$ cat src/rtl/mconst_pkg.sv
// Shared definitions for the MCONST zero-extender and its narrowing counterpart.
// Both sides agree on the state encoding and the word/half widths.
package mconst_pkg;

    localparam int WORD_W = 32;
    localparam int HALF_W = 16;

    typedef enum logic [1:0] {
        IDLE    = 2'd0,
        SEND_LO = 2'd1,
        SEND_HI = 2'd2
    } state_t;

endpackage

$ cat src/rtl/mconst_beat_counter.sv
// Wrap-around event counter with enable; rst_n clears it asynchronously.
module mconst_beat_counter #(
    parameter int CNT_W = 16
) (
    input  logic             clk,
    input  logic             rst_n,
    input  logic             en,
    output logic [CNT_W-1:0] count
);

    // NOTE: state is updated with non-blocking assignments so every register
    // samples pre-edge values, independent of process evaluation order.
    always_ff @(posedge clk or negedge rst_n) begin
        if (!rst_n) begin
            count <= '0;
        end else if (en) begin
            count <= count + 1'b1;
        end
    end

endmodule

$ cat src/rtl/mconst_split.sv
// Splits 32-bit words into 16-bit immediate beats, low half first; words with a
// zero upper half go out as a single zero-extend beat when COMPRESS is set.
module mconst_split
    import mconst_pkg::*;
#(
    parameter bit COMPRESS = 1'b1,
    parameter int CNT_W    = 16
) (
    input  logic              clk,
    input  logic              rst_n,
    input  logic              in_valid,
    output logic              in_ready,
    input  logic [WORD_W-1:0] in_data,
    output logic              out_valid,
    input  logic              out_ready,
    output logic [HALF_W-1:0] out_data,
    output logic              out_last,
    output logic              out_ext,
    output logic [CNT_W-1:0]  beat_count
);

    state_t            state_q, state_d;
    logic [WORD_W-1:0] hold_q;
    logic              comp_q;
    logic              final_beat;
    logic              in_xfer;

    always_ff @(posedge clk or negedge rst_n) begin
        if (!rst_n) begin
            state_q <= IDLE;
            hold_q  <= '0;
            comp_q  <= 1'b0;
        end else begin
            state_q <= state_d;
            if (in_xfer) begin
                hold_q <= in_data;
                comp_q <= COMPRESS && (in_data[WORD_W-1:HALF_W] == '0);
            end
        end
    end

    // NOTE: every output of this block gets a default first, so no path
    // through the case can leave a signal unassigned and infer a latch.
    always_comb begin
        state_d    = state_q;
        out_valid  = 1'b0;
        out_data   = '0;
        out_last   = 1'b0;
        out_ext    = 1'b0;
        final_beat = 1'b0;
        case (state_q)
            IDLE: ;
            SEND_LO: begin
                out_valid  = 1'b1;
                out_data   = hold_q[HALF_W-1:0];
                out_last   = comp_q;
                out_ext    = comp_q;
                final_beat = comp_q;
                if (out_ready) state_d = comp_q ? IDLE : SEND_HI;
            end
            SEND_HI: begin
                out_valid  = 1'b1;
                out_data   = hold_q[WORD_W-1:HALF_W];
                out_last   = 1'b1;
                final_beat = 1'b1;
                if (out_ready) state_d = IDLE;
            end
            default: state_d = IDLE;
        endcase

        // Accepting alongside the final beat's transfer removes the IDLE bubble.
        in_ready = (state_q == IDLE) || (final_beat && out_ready);
        in_xfer  = in_valid && in_ready;
        if (in_xfer) state_d = SEND_LO;
    end

    mconst_beat_counter #(.CNT_W(CNT_W)) u_beat_counter (
        .clk   (clk),
        .rst_n (rst_n),
        .en    (out_valid && out_ready),
        .count (beat_count)
    );

endmodule

$ cat config.mk
export PLATFORM = asap7
export DESIGN_NAME = mconst_split
export DESIGN_NICKNAME = d
export VERILOG_FILES = /design/src/rtl/mconst_pkg.sv /design/src/rtl/mconst_beat_counter.sv /design/src/rtl/mconst_split.sv
export SDC_FILE = /design/constraint.sdc
export NUM_CORES = 1
export LEC_CHECK = 0
export ABC_AREA = 1
export CORE_MARGIN = 0.75
export CORE_UTILIZATION = 57
export CORNER = BC
export CTS_CLUSTER_SIZE = 20
export DETAILED_ROUTE_END_ITERATION = 6
export DONT_BUFFER_PORTS = 1
export PLACE_DENSITY_LB_ADDON = 0.2
export SLEW_MARGIN = 20
export SYNTH_ARGS = -nofsm -noshare
export SYNTH_HDL_FRONTEND = slang
export SYNTH_SLANG_ARGS = --single-unit
$ cat constraint.sdc
# times in ps, capacitances in fF
create_clock -name clk -period 270 [get_ports clk]
set_input_delay 27 -clock clk [delete_from_list [all_inputs] [get_ports clk]]
set_output_delay 27 -clock clk [all_outputs]
set_load 2 [all_outputs]
==> results of run 1 <==
-- power by group through the flow --
stage / Combinational [mW] / Sequential [mW] / Clock (mW)
global placement: 0.586 / 0.576 / 0
finish: 0.729 / 0.569 / 0.128
floorplan: 0.578 / 0.567 / 0
global route: 0.767 / 0.578 / 0.138
detailed placement: 0.592 / 0.577 / 0
CTS: 0.725 / 0.569 / 0.130
-- cell usage after synthesis (all sizes together) (3+ instances only) --
cell type / n / share of area [%]
AO21: 35 / 8.9
OAI21: 3 / 0.93
NOR2: 45 / 10
NAND3: 5 / 2.1
INV: 24 / 2.8
OR4: 5 / 1.4
XOR2: 9 / 3.8
OAI22: 16 / 6.2
NAND2: 8 / 2.0
BUF: 10 / 3.7
AOI21: 6 / 1.9
DFFASRHQN: 51 / 51
AND2: 9 / 2.1
-- layout make-up --
type | count | area, um2
clock buffers | 5 | 0.365
clock inverters | 3 | 0.233
fillers | 319 | 17.0
inverters | 24 | 1.06
multi-input cells | 150 | 16.0
flip-flops and latches | 51 | 19.3
well taps | 58 | 1.69
tie cells | 51 | 2.23
repair buffers | 74 | 5.53
-- timing repair --
item | 4_1_cts | 5_1_grt
hold endpoints to repair | 86 | 1
setup buffers | 0 | 0
hold buffers | 68 | 1
-- cell families after synthesis --
family	synth area share, %
DFF	51.2
and+or+nand+nor	19.6
buffers and inverters	6.52
AOI/OAI and AO/OA	18.8
other	0.116
xor gates and xnor gates	3.82
-- flip-flops by register name, indices dropped and copies added, names as in the netlist --
name and flops:
hold_q 32, comp_q 1, u_beat_counter.count 16, state_q 2
-- worst min path at each step --
stage	endpoint	slack [ps]	cells after the start	startpoint
after detailed placement	u_beat_counter.count[5]$_DFFE_PN0P_	11	0	rst_n
after global routing	hold_q[0]$_DFFE_PN0P_	3	3	in_data[0]
after floorplan	comp_q$_DFFE_PN0P_	10	0	rst_n
final	hold_q[9]$_DFFE_PN0P_	5	3	in_data[9]
after CTS	state_q[1]$_DFFE_PN0P_	0.5	3	out_ready
after global placement	u_beat_counter.count[3]$_DFFE_PN0P_	11	0	rst_n
-- metrics by stage --
| step | cells | hold WS [ps] | utilization, % | setup slack (ps) |
|---|---|---|---|---|
| after floorplan | 286 | 10.1 | - | 60.3 |
| after global placement | 339 | 10.9 | 64.3 | 45.2 |
| after detailed placement | 339 | 11.1 | 64.3 | 44.1 |
| after CTS | 415 | 0.506 | 73.1 | 27.5 |
| after global routing | 416 | 2.69 | 73.2 | 10.7 |
| final | 416 | 4.85 | 73.2 | 18.9 |
-- worst min-delay path: stages --
cell    delay, ps
BUFx2          11
AO21x1         14
BUFx2          12
-- metal layers --
| layer | global-route usage, % | share of wire (%) |
|---|---|---|
| M5 | 3.27 | 3.8 |
| M7 | 0 | 0 |
| M3 | 20.1 | 49 |
| M6 | 0 | 0 |
| M2 | 23.3 | 33 |
| M4 | 4.13 | 14 |
==> metrics.yaml, run 1 <==
syn_area_um2: 37.8
route.m4.wl_um: 99
swShare_pct: 41.2
clk-insertion-delay-late_ps: 42
first_global_vias: 2539
firstDrtPassIters: 3
hold_path_class: "primary input to register"
fin_setup_tns_ps: 0
yosys_warnings: 1
finalSetupViolations: 0
m2Wirelength_um: 235
dp_hpwl_um: 468
drv_cap: 0
async_flop_share_pct: 100
crit_cells: 9
crit_start: "state_q[1]$_DFFE_PN0P_"
cts_made_buffers: 5
synth-seq-area-share_pct: 51.2
reg2reg_from: "state_q[1]$_DFFE_PN0P_"
grt_pass1_wl_um: 1190
initial_utilization_pct: 59.6
clockBufferDepth: 2
die_y_um: 9.64
crit_path_max_incr_delay_ps: 58
stdcell_area_um2: 46.4
power_per_cell_area_mw_per_mm2: 30700
r2r_setup_slack_ps: 19
fp-row-count: 29
root_buffer: "BUFx2"
cts.reportedPaths.clkPinSlew_ps: 36
max_slew_margin_pct: 50.2
ys_seq_elements: 51
fp.dieArea_um2: 92.9
yosys_most_used_dff: "DFFASRHQNx1"
n_antenna_cell: 0
p_leak_nw: 20.3
core-area_um2: 63.4
combPwrFrac_pct: 51.1
grt_max_degree: 66
crit_buf_inv: 3
cpMaxStageDelayCell: "DFFASRHQNx1"
synth_cell_type_count: 26
fin_crit_ps: 251
power.share.clock_pct: 8.9
tightest_slew_ps: 159
viasPerCell: 6.11
crit_path_end: "hold_q[24]$_DFFE_PN0P_"
final_common_cell: "BUFx2"
clock_sinks: 51
cp_cell_sequence: "INVx2 > NAND2x2 > OAI21x1 > AOI22x1 > NOR2x2 > BUFx6f > NOR2x1 > AO21x2 > BUFx2"
dr.first_iter.drc_count: 49
wl_um: 708
r2r_end: "hold_q[24]$_DFFE_PN0P_"
vias: 2540
cts_tree: "built"
syn_to_final_growth_pct: 22.9
drtAntennaViolNets: 0
finalClockSkew_ps: 4.04
critPathTopFamily: "flip-flops"
synthCells: 236
required_ps: 302
synth.avg_cell_area_um2: 0.160
max_freq_mhz: 3980
dr_wl_m3_um: 345
rsz0062_at_grt: "no"
critPathArrivalTime_ps: 283
wl_per_cell_um: 1.70
place_area_um2: 40.8
cts-resized-gates: 0
final_cell_mix: "BUFx2 (74), DFFASRHQNx1 (51), TIEHIx1 (51), NOR2x1 (44), INVx1 (23)"
h-tree-depth: 2
seqPwrFrac_pct: 39.9
overflow: 0
io_pins: 72
dieWidth_um: 9.64
reg2reg_depth: 9
io_buffers: 0
nNetsFinal: 393
gp_congestion: 0.547
start_kind: "register"
final_hold_viol_count: 0
switchingPower_mw: 0.588
drv_slew: 0
design_power_total_mw: 1.43
ir_worst_vdd_mv: 9.88
endpoint_kind: "register"
grtUsageTotal_pct: 10.3
timing.final.crit_share_pct: 93.0
status: "finished, final reports clean"
critPathKind: "register to register"
path_max_fanout: 65
drcViolationCount: 0
drive_above_1_share_pct: 35.2
internal_power_mw: 0.838
Note: power is estimated with default switching activity, not from simulation.
==> run 2, diff against run 1 <==
SYNTH_HIERARCHICAL = 1   (was not set)
SYNTH_MINIMUM_KEEP_SIZE = 0   (was not set)
==> run 2 against run 1 <==
  * Global-route usage down 0.60 points
  * Synthesized area rose by 31%
  * Clock skew barely moved
  * Clock-buffer cell count rose by 1
  * Design area up 24%
  * First-iteration DRC count is 84% higher
  * Critical path type is now register to output pin
  * Largest cell class is now multi-input gates
==> metrics.yaml, run 2 <==
start_kind: "register"
grt.busiest_layer: "M3"
nNetsFinal: 495
grtUsageTotal_pct: 9.73
viasPerCell: 5.91
m3_usage_pct: 20.7
rsz0062_at_grt: "no"
drv_cap: 0
critPathKind: "register to output pin"
critPathArrivalTime_ps: 208
status: "finished, final reports clean"
power.share.clock_pct: 7.8
hp-start: "in_data[16]"
clock_sinks: 51
wl_um: 850
finalClockSkew_ps: 4.02
yosys.area_share.simple_pct: 33.0
tightest_slew_ps: 163
core-area_um2: 85.3
dp_hpwl_um: 629
async_flop_share_pct: 100
yosys_warnings: 33
largest_reg_flops: 32
yosysTopAreaCellShare_pct: 39.2
max_slew_margin_pct: 49.0
internal_power_mw: 0.759
place_area_um2: 52.4
drv_slew: 0
p_leak_nw: 29.1
fin_crit_ps: 235
required_ps: 243
path_max_fanout: 16
syn_area_um2: 49.3
synth-xor-area-share_pct: 3.69
clockBufferDepth: 2
fp-row-count: 34
drive_above_1_share_pct: 31.7
synth-seq-area-share_pct: 39.2
root_buffer: "BUFx2"
clk-insertion-delay-late_ps: 42
combPwrFrac_pct: 57.1
hold_depth: 4
synthTopCellsByArea: "DFFASRHQNx1 (39%), NAND2x1 (10%), NAND2x2 (9.5%)"
fp.dieArea_um2: 117
firstDrtPassIters: 2
gp_congestion: 0.540
fin_setup_tns_ps: 0
synth_top_cell_by_area: "DFFASRHQNx1"
ir_worst_vdd_mv: 8.62
switchingPower_mw: 0.703
wl_per_cell_um: 1.62
drtAntennaViolNets: 0
r2r_end: "hold_q[8]$_DFFE_PN0P_"
synth-compound-area-share_pct: 14.4
synthCells: 345
die_y_um: 10.8
endpoint_kind: "output pin"
final_cell_mix: "BUFx2 (73), NAND2x1 (57), INVx1 (55), DFFASRHQNx1 (51), TIEHIx1 (51)"
syn_to_final_growth_pct: 17.0
finalSetupViolations: 0
synth.avg_cell_area_um2: 0.143
top_register: "hold_q"
stdcell_count: 526
vias: 3109
h-tree-depth: 2
n_antenna_cell: 0
io_pins: 72
timing.final.crit_share_pct: 87.2
reg2reg_depth: 9
hold_path_class: "primary input to register"
final_hold_viol_count: 0
use_m2_pct: 20.7
finalWorstSetupSlack_ps: 34.5
first_global_vias: 3140
io_buffers: 0
overflow: 0
drcViolationCount: 0
place_ws_ps: 46.8
place_inst: 453
ys_seq_elements: 51
cts_made_buffers: 5
dieWidth_um: 10.8
synthAdderAreaFrac_pct: 0
stdcell_area_um2: 57.7
reg_top3: "hold_q: 32 flops, u_beat_counter/count: 16 flops, state_q: 2 flops"
cts_tree: "built"
dr.first_iter.drc_count: 90
synth_comb_area_leader: "simple AND/OR/NAND/NOR gates"
synth_most_common_cell: "NAND2x1"
cts.reportedPaths.clkPinSlew_ps: 31
seqPwrFrac_pct: 35.1
synth_common_cells: "NAND2x1 (57), INVx1 (55), DFFASRHQNx1 (51)"
synth_cell_type_count: 32
power_per_cell_area_mw_per_mm2: 25300
design_power_total_mw: 1.46
hold_end: "hold_q[16]$_DFFE_PN0P_"
reg2reg_from: "state_q[1]$_DFFE_PN0P_"
r2r_setup_slack_ps: 38
initial_utilization_pct: 57.9
grt_pass1_wl_um: 1420
yosys_most_used_dff: "DFFASRHQNx1"
max_freq_mhz: 4250
gr-usage-m4_pct: 3.25
final_common_cell: "BUFx2"
grt_max_degree: 52
swShare_pct: 48.1
[run 2: cell count changes after synthesis, moves of 20 or more]
| cell | change |
|---|---|
| NAND2x1 | +50 |
| OAI21x1 | +35 |
| INVx1 | +32 |
| NAND2x2 | +31 |
| NOR2x1 | -22 |
| AO21x2 | -20 |
[run 2: through the flow]
| step | util (%) | hold WS [ps] |
|---|---|---|
| 2_1_floorplan | - | 10.1 |
| 3_3_place_gp | 61.5 | 10.9 |
| 3_5_place_dp | 61.5 | 11.1 |
| 4_1_cts | 67.7 | 4.75 |
| 5_1_grt | 67.7 | 4.08 |
| 6_report | 67.7 | 6.20 |
[run 2: cells by family (layout without fill, tap and decap cells)]
group	after synthesis	in the layout
flops	51	51
other cells	2	51
buf+inv	79	143
compound gates	59	59
simple gates	143	143
xor+xnor	11	11
[run 2: critical path, cell delays in order (launching register included)]
cell,delay [ps]
DFFASRHQNx1,64
INVx2,14
NAND2x2,15
INVx1,33
AO22x1,37
[run 2: per-layer routing]
| metal | share of wire, % | wire length (um) |
|---|---|---|
| M7 | 0 | 0 |
| M6 | 0 | 0 |
| M4 | 9.4 | 80 |
| M3 | 51 | 436 |
| M2 | 34 | 292 |
| M5 | 4.6 | 39 |
[run 2: power by group through the flow]
stage                     registers (mW)  logic, mW  clock network [mW]
after floorplan                    0.515      0.751                   0
after global placement             0.520      0.767                   0
after detailed placement           0.522      0.776                   0
after CTS                          0.514      0.838               0.115
after global routing               0.520      0.876               0.122
final                              0.513      0.835               0.113
[run 2: what timing repair did]
| action | 4_1_cts | 5_1_grt |
|---|---|---|
| hold buffers | 67 | 0 |
| endpoints found under the hold margin | 85 | 0 |
| gates resized for setup | 0 | 0 |
| setup buffers | 0 | 0 |
[run 2: final cells by class]
type / instances / area [um2]
tie cells: 51 / 2.23
inverters: 66 / 3.16
well taps: 68 / 1.98
flip-flops and latches: 51 / 19.3
fillers: 461 / 27.5
clock buffers: 6 / 0.437
multi-input cells: 213 / 25.2
repair buffers: 71 / 5.35
[run 2: worst max-delay path by stage]
| stage | from | to | depth (start not counted) |
|---|---|---|---|
| after CTS | state_q[0]$_DFFE_PN0P_ | out_data[11] | 4 |
| after floorplan | state_q[0]$_DFFE_PN0P_ | u_beat_counter/count[6]$_DFFE_PN0P_ | 9 |
| after global routing | state_q[0]$_DFFE_PN0P_ | out_data[3] | 4 |
| after detailed placement | state_q[0]$_DFFE_PN0P_ | u_beat_counter/count[6]$_DFFE_PN0P_ | 8 |
| final | state_q[0]$_DFFE_PN0P_ | out_data[3] | 4 |
| after global placement | state_q[0]$_DFFE_PN0P_ | u_beat_counter/count[6]$_DFFE_PN0P_ | 8 |
==> run 3, diff against run 2 <==
CORE_UTILIZATION = 54   (was 57)
PLACE_DENSITY = 0.75   (was not set)
PLACE_DENSITY_LB_ADDON = not set   (was 0.2)
==> run 3 against run 2 <==
  * Design area rose by 0.53%
  * Die area rose by 4.8%
  * Clock-buffer cell count rose by 2
  * Critical path type is now register to register
  * Largest cell class unchanged
==> metrics.yaml, run 3 (synthesis gave the netlist of run 2 again) <==
seqPwrFrac_pct: 34.4
final_common_cell: "BUFx2"
fin_crit_ps: 234
stdcell_count: 530
io_pins: 72
fp.dieArea_um2: 122
path_max_fanout: 17
hold_path_class: "primary input to register"
clockBufferDepth: 2
place_area_um2: 52.4
required_ps: 298
drive_above_1_share_pct: 32.0
drv_cap: 0
max_freq_mhz: 4270
finalSetupViolations: 0
swShare_pct: 47.2
core-area_um2: 89.8
power.share.clock_pct: 9.9
drcViolationCount: 0
dieWidth_um: 11.1
drtAntennaViolNets: 0
cts_setup_buffers: 0
reg_top3: "hold_q: 32 flops, u_beat_counter/count: 16 flops, state_q: 2 flops"
root_buffer: "BUFx2"
dr.first_iter.drc_count: 53
status: "finished, final reports clean"
drv_slew: 0
dp_hpwl_um: 614
grt_pass1_wl_um: 1460
rsz0062_at_grt: "no"
first_global_vias: 3199
cpMaxStageDelayCell: "DFFASRHQNx1"
wl_um: 840
viasPerCell: 5.82
h-tree-depth: 2
overflow: 0
clk-insertion-delay-late_ps: 42
gp_congestion: 0.528
regArea_um2: 19.3
fin_setup_tns_ps: 0
r2r_setup_slack_ps: 36
whs_ps: 5.69
multiInputGateArea_um2: 25.2
start_kind: "register"
p_leak_nw: 29.3
final_cell_mix: "BUFx2 (74), NAND2x1 (57), INVx1 (55), DFFASRHQNx1 (51), TIEHIx1 (51)"
critPathArrivalTime_ps: 263
cts_tree: "built"
tightest_slew_ps: 182
critPathKind: "register to register"
power_per_cell_area_mw_per_mm2: 25700
switchingPower_mw: 0.704
initial_utilization_pct: 54.9
crit_path_max_incr_delay_ps: 60
timing.final.crit_share_pct: 86.8
vias: 3082
utilization_pct: 64.6
finalClockSkew_ps: 3.92
clock_sinks: 51
stdcell_area_um2: 58.0
fp-row-count: 35
grt_max_degree: 52
final_hold_viol_count: 0
combPwrFrac_pct: 55.7
place_inst: 455
endpoint_kind: "register"
nNetsFinal: 495
internal_power_mw: 0.786
ir_worst_vdd_mv: 8.05
die_y_um: 11.1
largest_reg_flops: 32
fillCellCount: 465
cts_made_buffers: 5
max_slew_margin_pct: 43.0
n_antenna_cell: 0
cts.reportedPaths.clkPinSlew_ps: 33
syn_to_final_growth_pct: 17.6
grtUsageTotal_pct: 9.04
io_buffers: 0
firstDrtPassIters: 4
top_register: "hold_q"
wl_per_cell_um: 1.58
cp_cell_sequence: "INVx2 > NAND2x2 > INVx2 > OAI21x1 > AOI21x1 > BUFx3 > NAND2x1 > BUFx2 > NAND2x2"
run 3: critical path: cells and delay by family (launching register included):
family,cells,cell delay (ps)
flops,1,60
compound gates,2,36
simple gates,3,29
buf+inv,4,90
run 3: layout make-up:
type	count	share of cell area, %
clock buffers	8	1.28
flip-flops and latches	51	33.3
inverters	66	5.45
well taps	70	3.52
tie cells	51	3.84
repair buffers	71	9.12
multi-input cells	213	43.5
run 3: routing by layer:
| metal | routed length (um) | part of all wire (%) | vias up | global-route usage, % |
|---|---|---|---|---|
| M3 | 451 | 54 | 148 | 19.8 |
| M5 | 30 | 3.6 | 0 | 2.12 |
| M7 | 0 | 0 | - | 0 |
| M4 | 75 | 8.9 | 44 | 3.19 |
| M6 | 0 | 0 | 0 | 0 |
| M2 | 283 | 34 | 1675 | 18.8 |
| M1 | - | - | 1215 | - |
run 3: power by group through the flow:
| stage | combinational (mW) | sequential, mW | clock [mW] |
|---|---|---|---|
| 3_3_place_gp | 0.763 | 0.520 | 0 |
| 2_1_floorplan | 0.751 | 0.515 | 0 |
| 3_5_place_dp | 0.770 | 0.522 | 0 |
| 6_report | 0.829 | 0.513 | 0.148 |
| 5_1_grt | 0.871 | 0.520 | 0.157 |
| 4_1_cts | 0.832 | 0.513 | 0.150 |
run 3: worst paths after layout:
check | depth (start not counted) | end | start
hold reg to reg | 1 | u_beat_counter/count[15]$_DFFE_PN0P_ | u_beat_counter/count[15]$_DFFE_PN0P_
min in group asynchronous | 1 | hold_q[4]$_DFFE_PN0P_ | rst_n
max in group asynchronous | 1 | u_beat_counter/count[5]$_DFFE_PN0P_ | rst_n
setup reg to reg | 9 | hold_q[6]$_DFFE_PN0P_ | state_q[1]$_DFFE_PN0P_
hold / removal | 4 | hold_q[16]$_DFFE_PN0P_ | in_data[16]
setup / recovery | 9 | hold_q[6]$_DFFE_PN0P_ | state_q[1]$_DFFE_PN0P_
run 3: repair_timing:
item,CTS,global route
gates resized for setup,0,0
hold buffers,67,0
hold endpoints to repair,85,0
run 3: through the flow:
| step | total power [mW] | worst slack [ps] |
|---|---|---|
| 2_1_floorplan | 1.27 | 59.7 |
| 3_3_place_gp | 1.28 | 52.9 |
| 3_5_place_dp | 1.29 | 48.8 |
| 4_1_cts | 1.50 | 35.7 |
| 5_1_grt | 1.55 | 27.1 |
| 6_report | 1.49 | 35.8 |
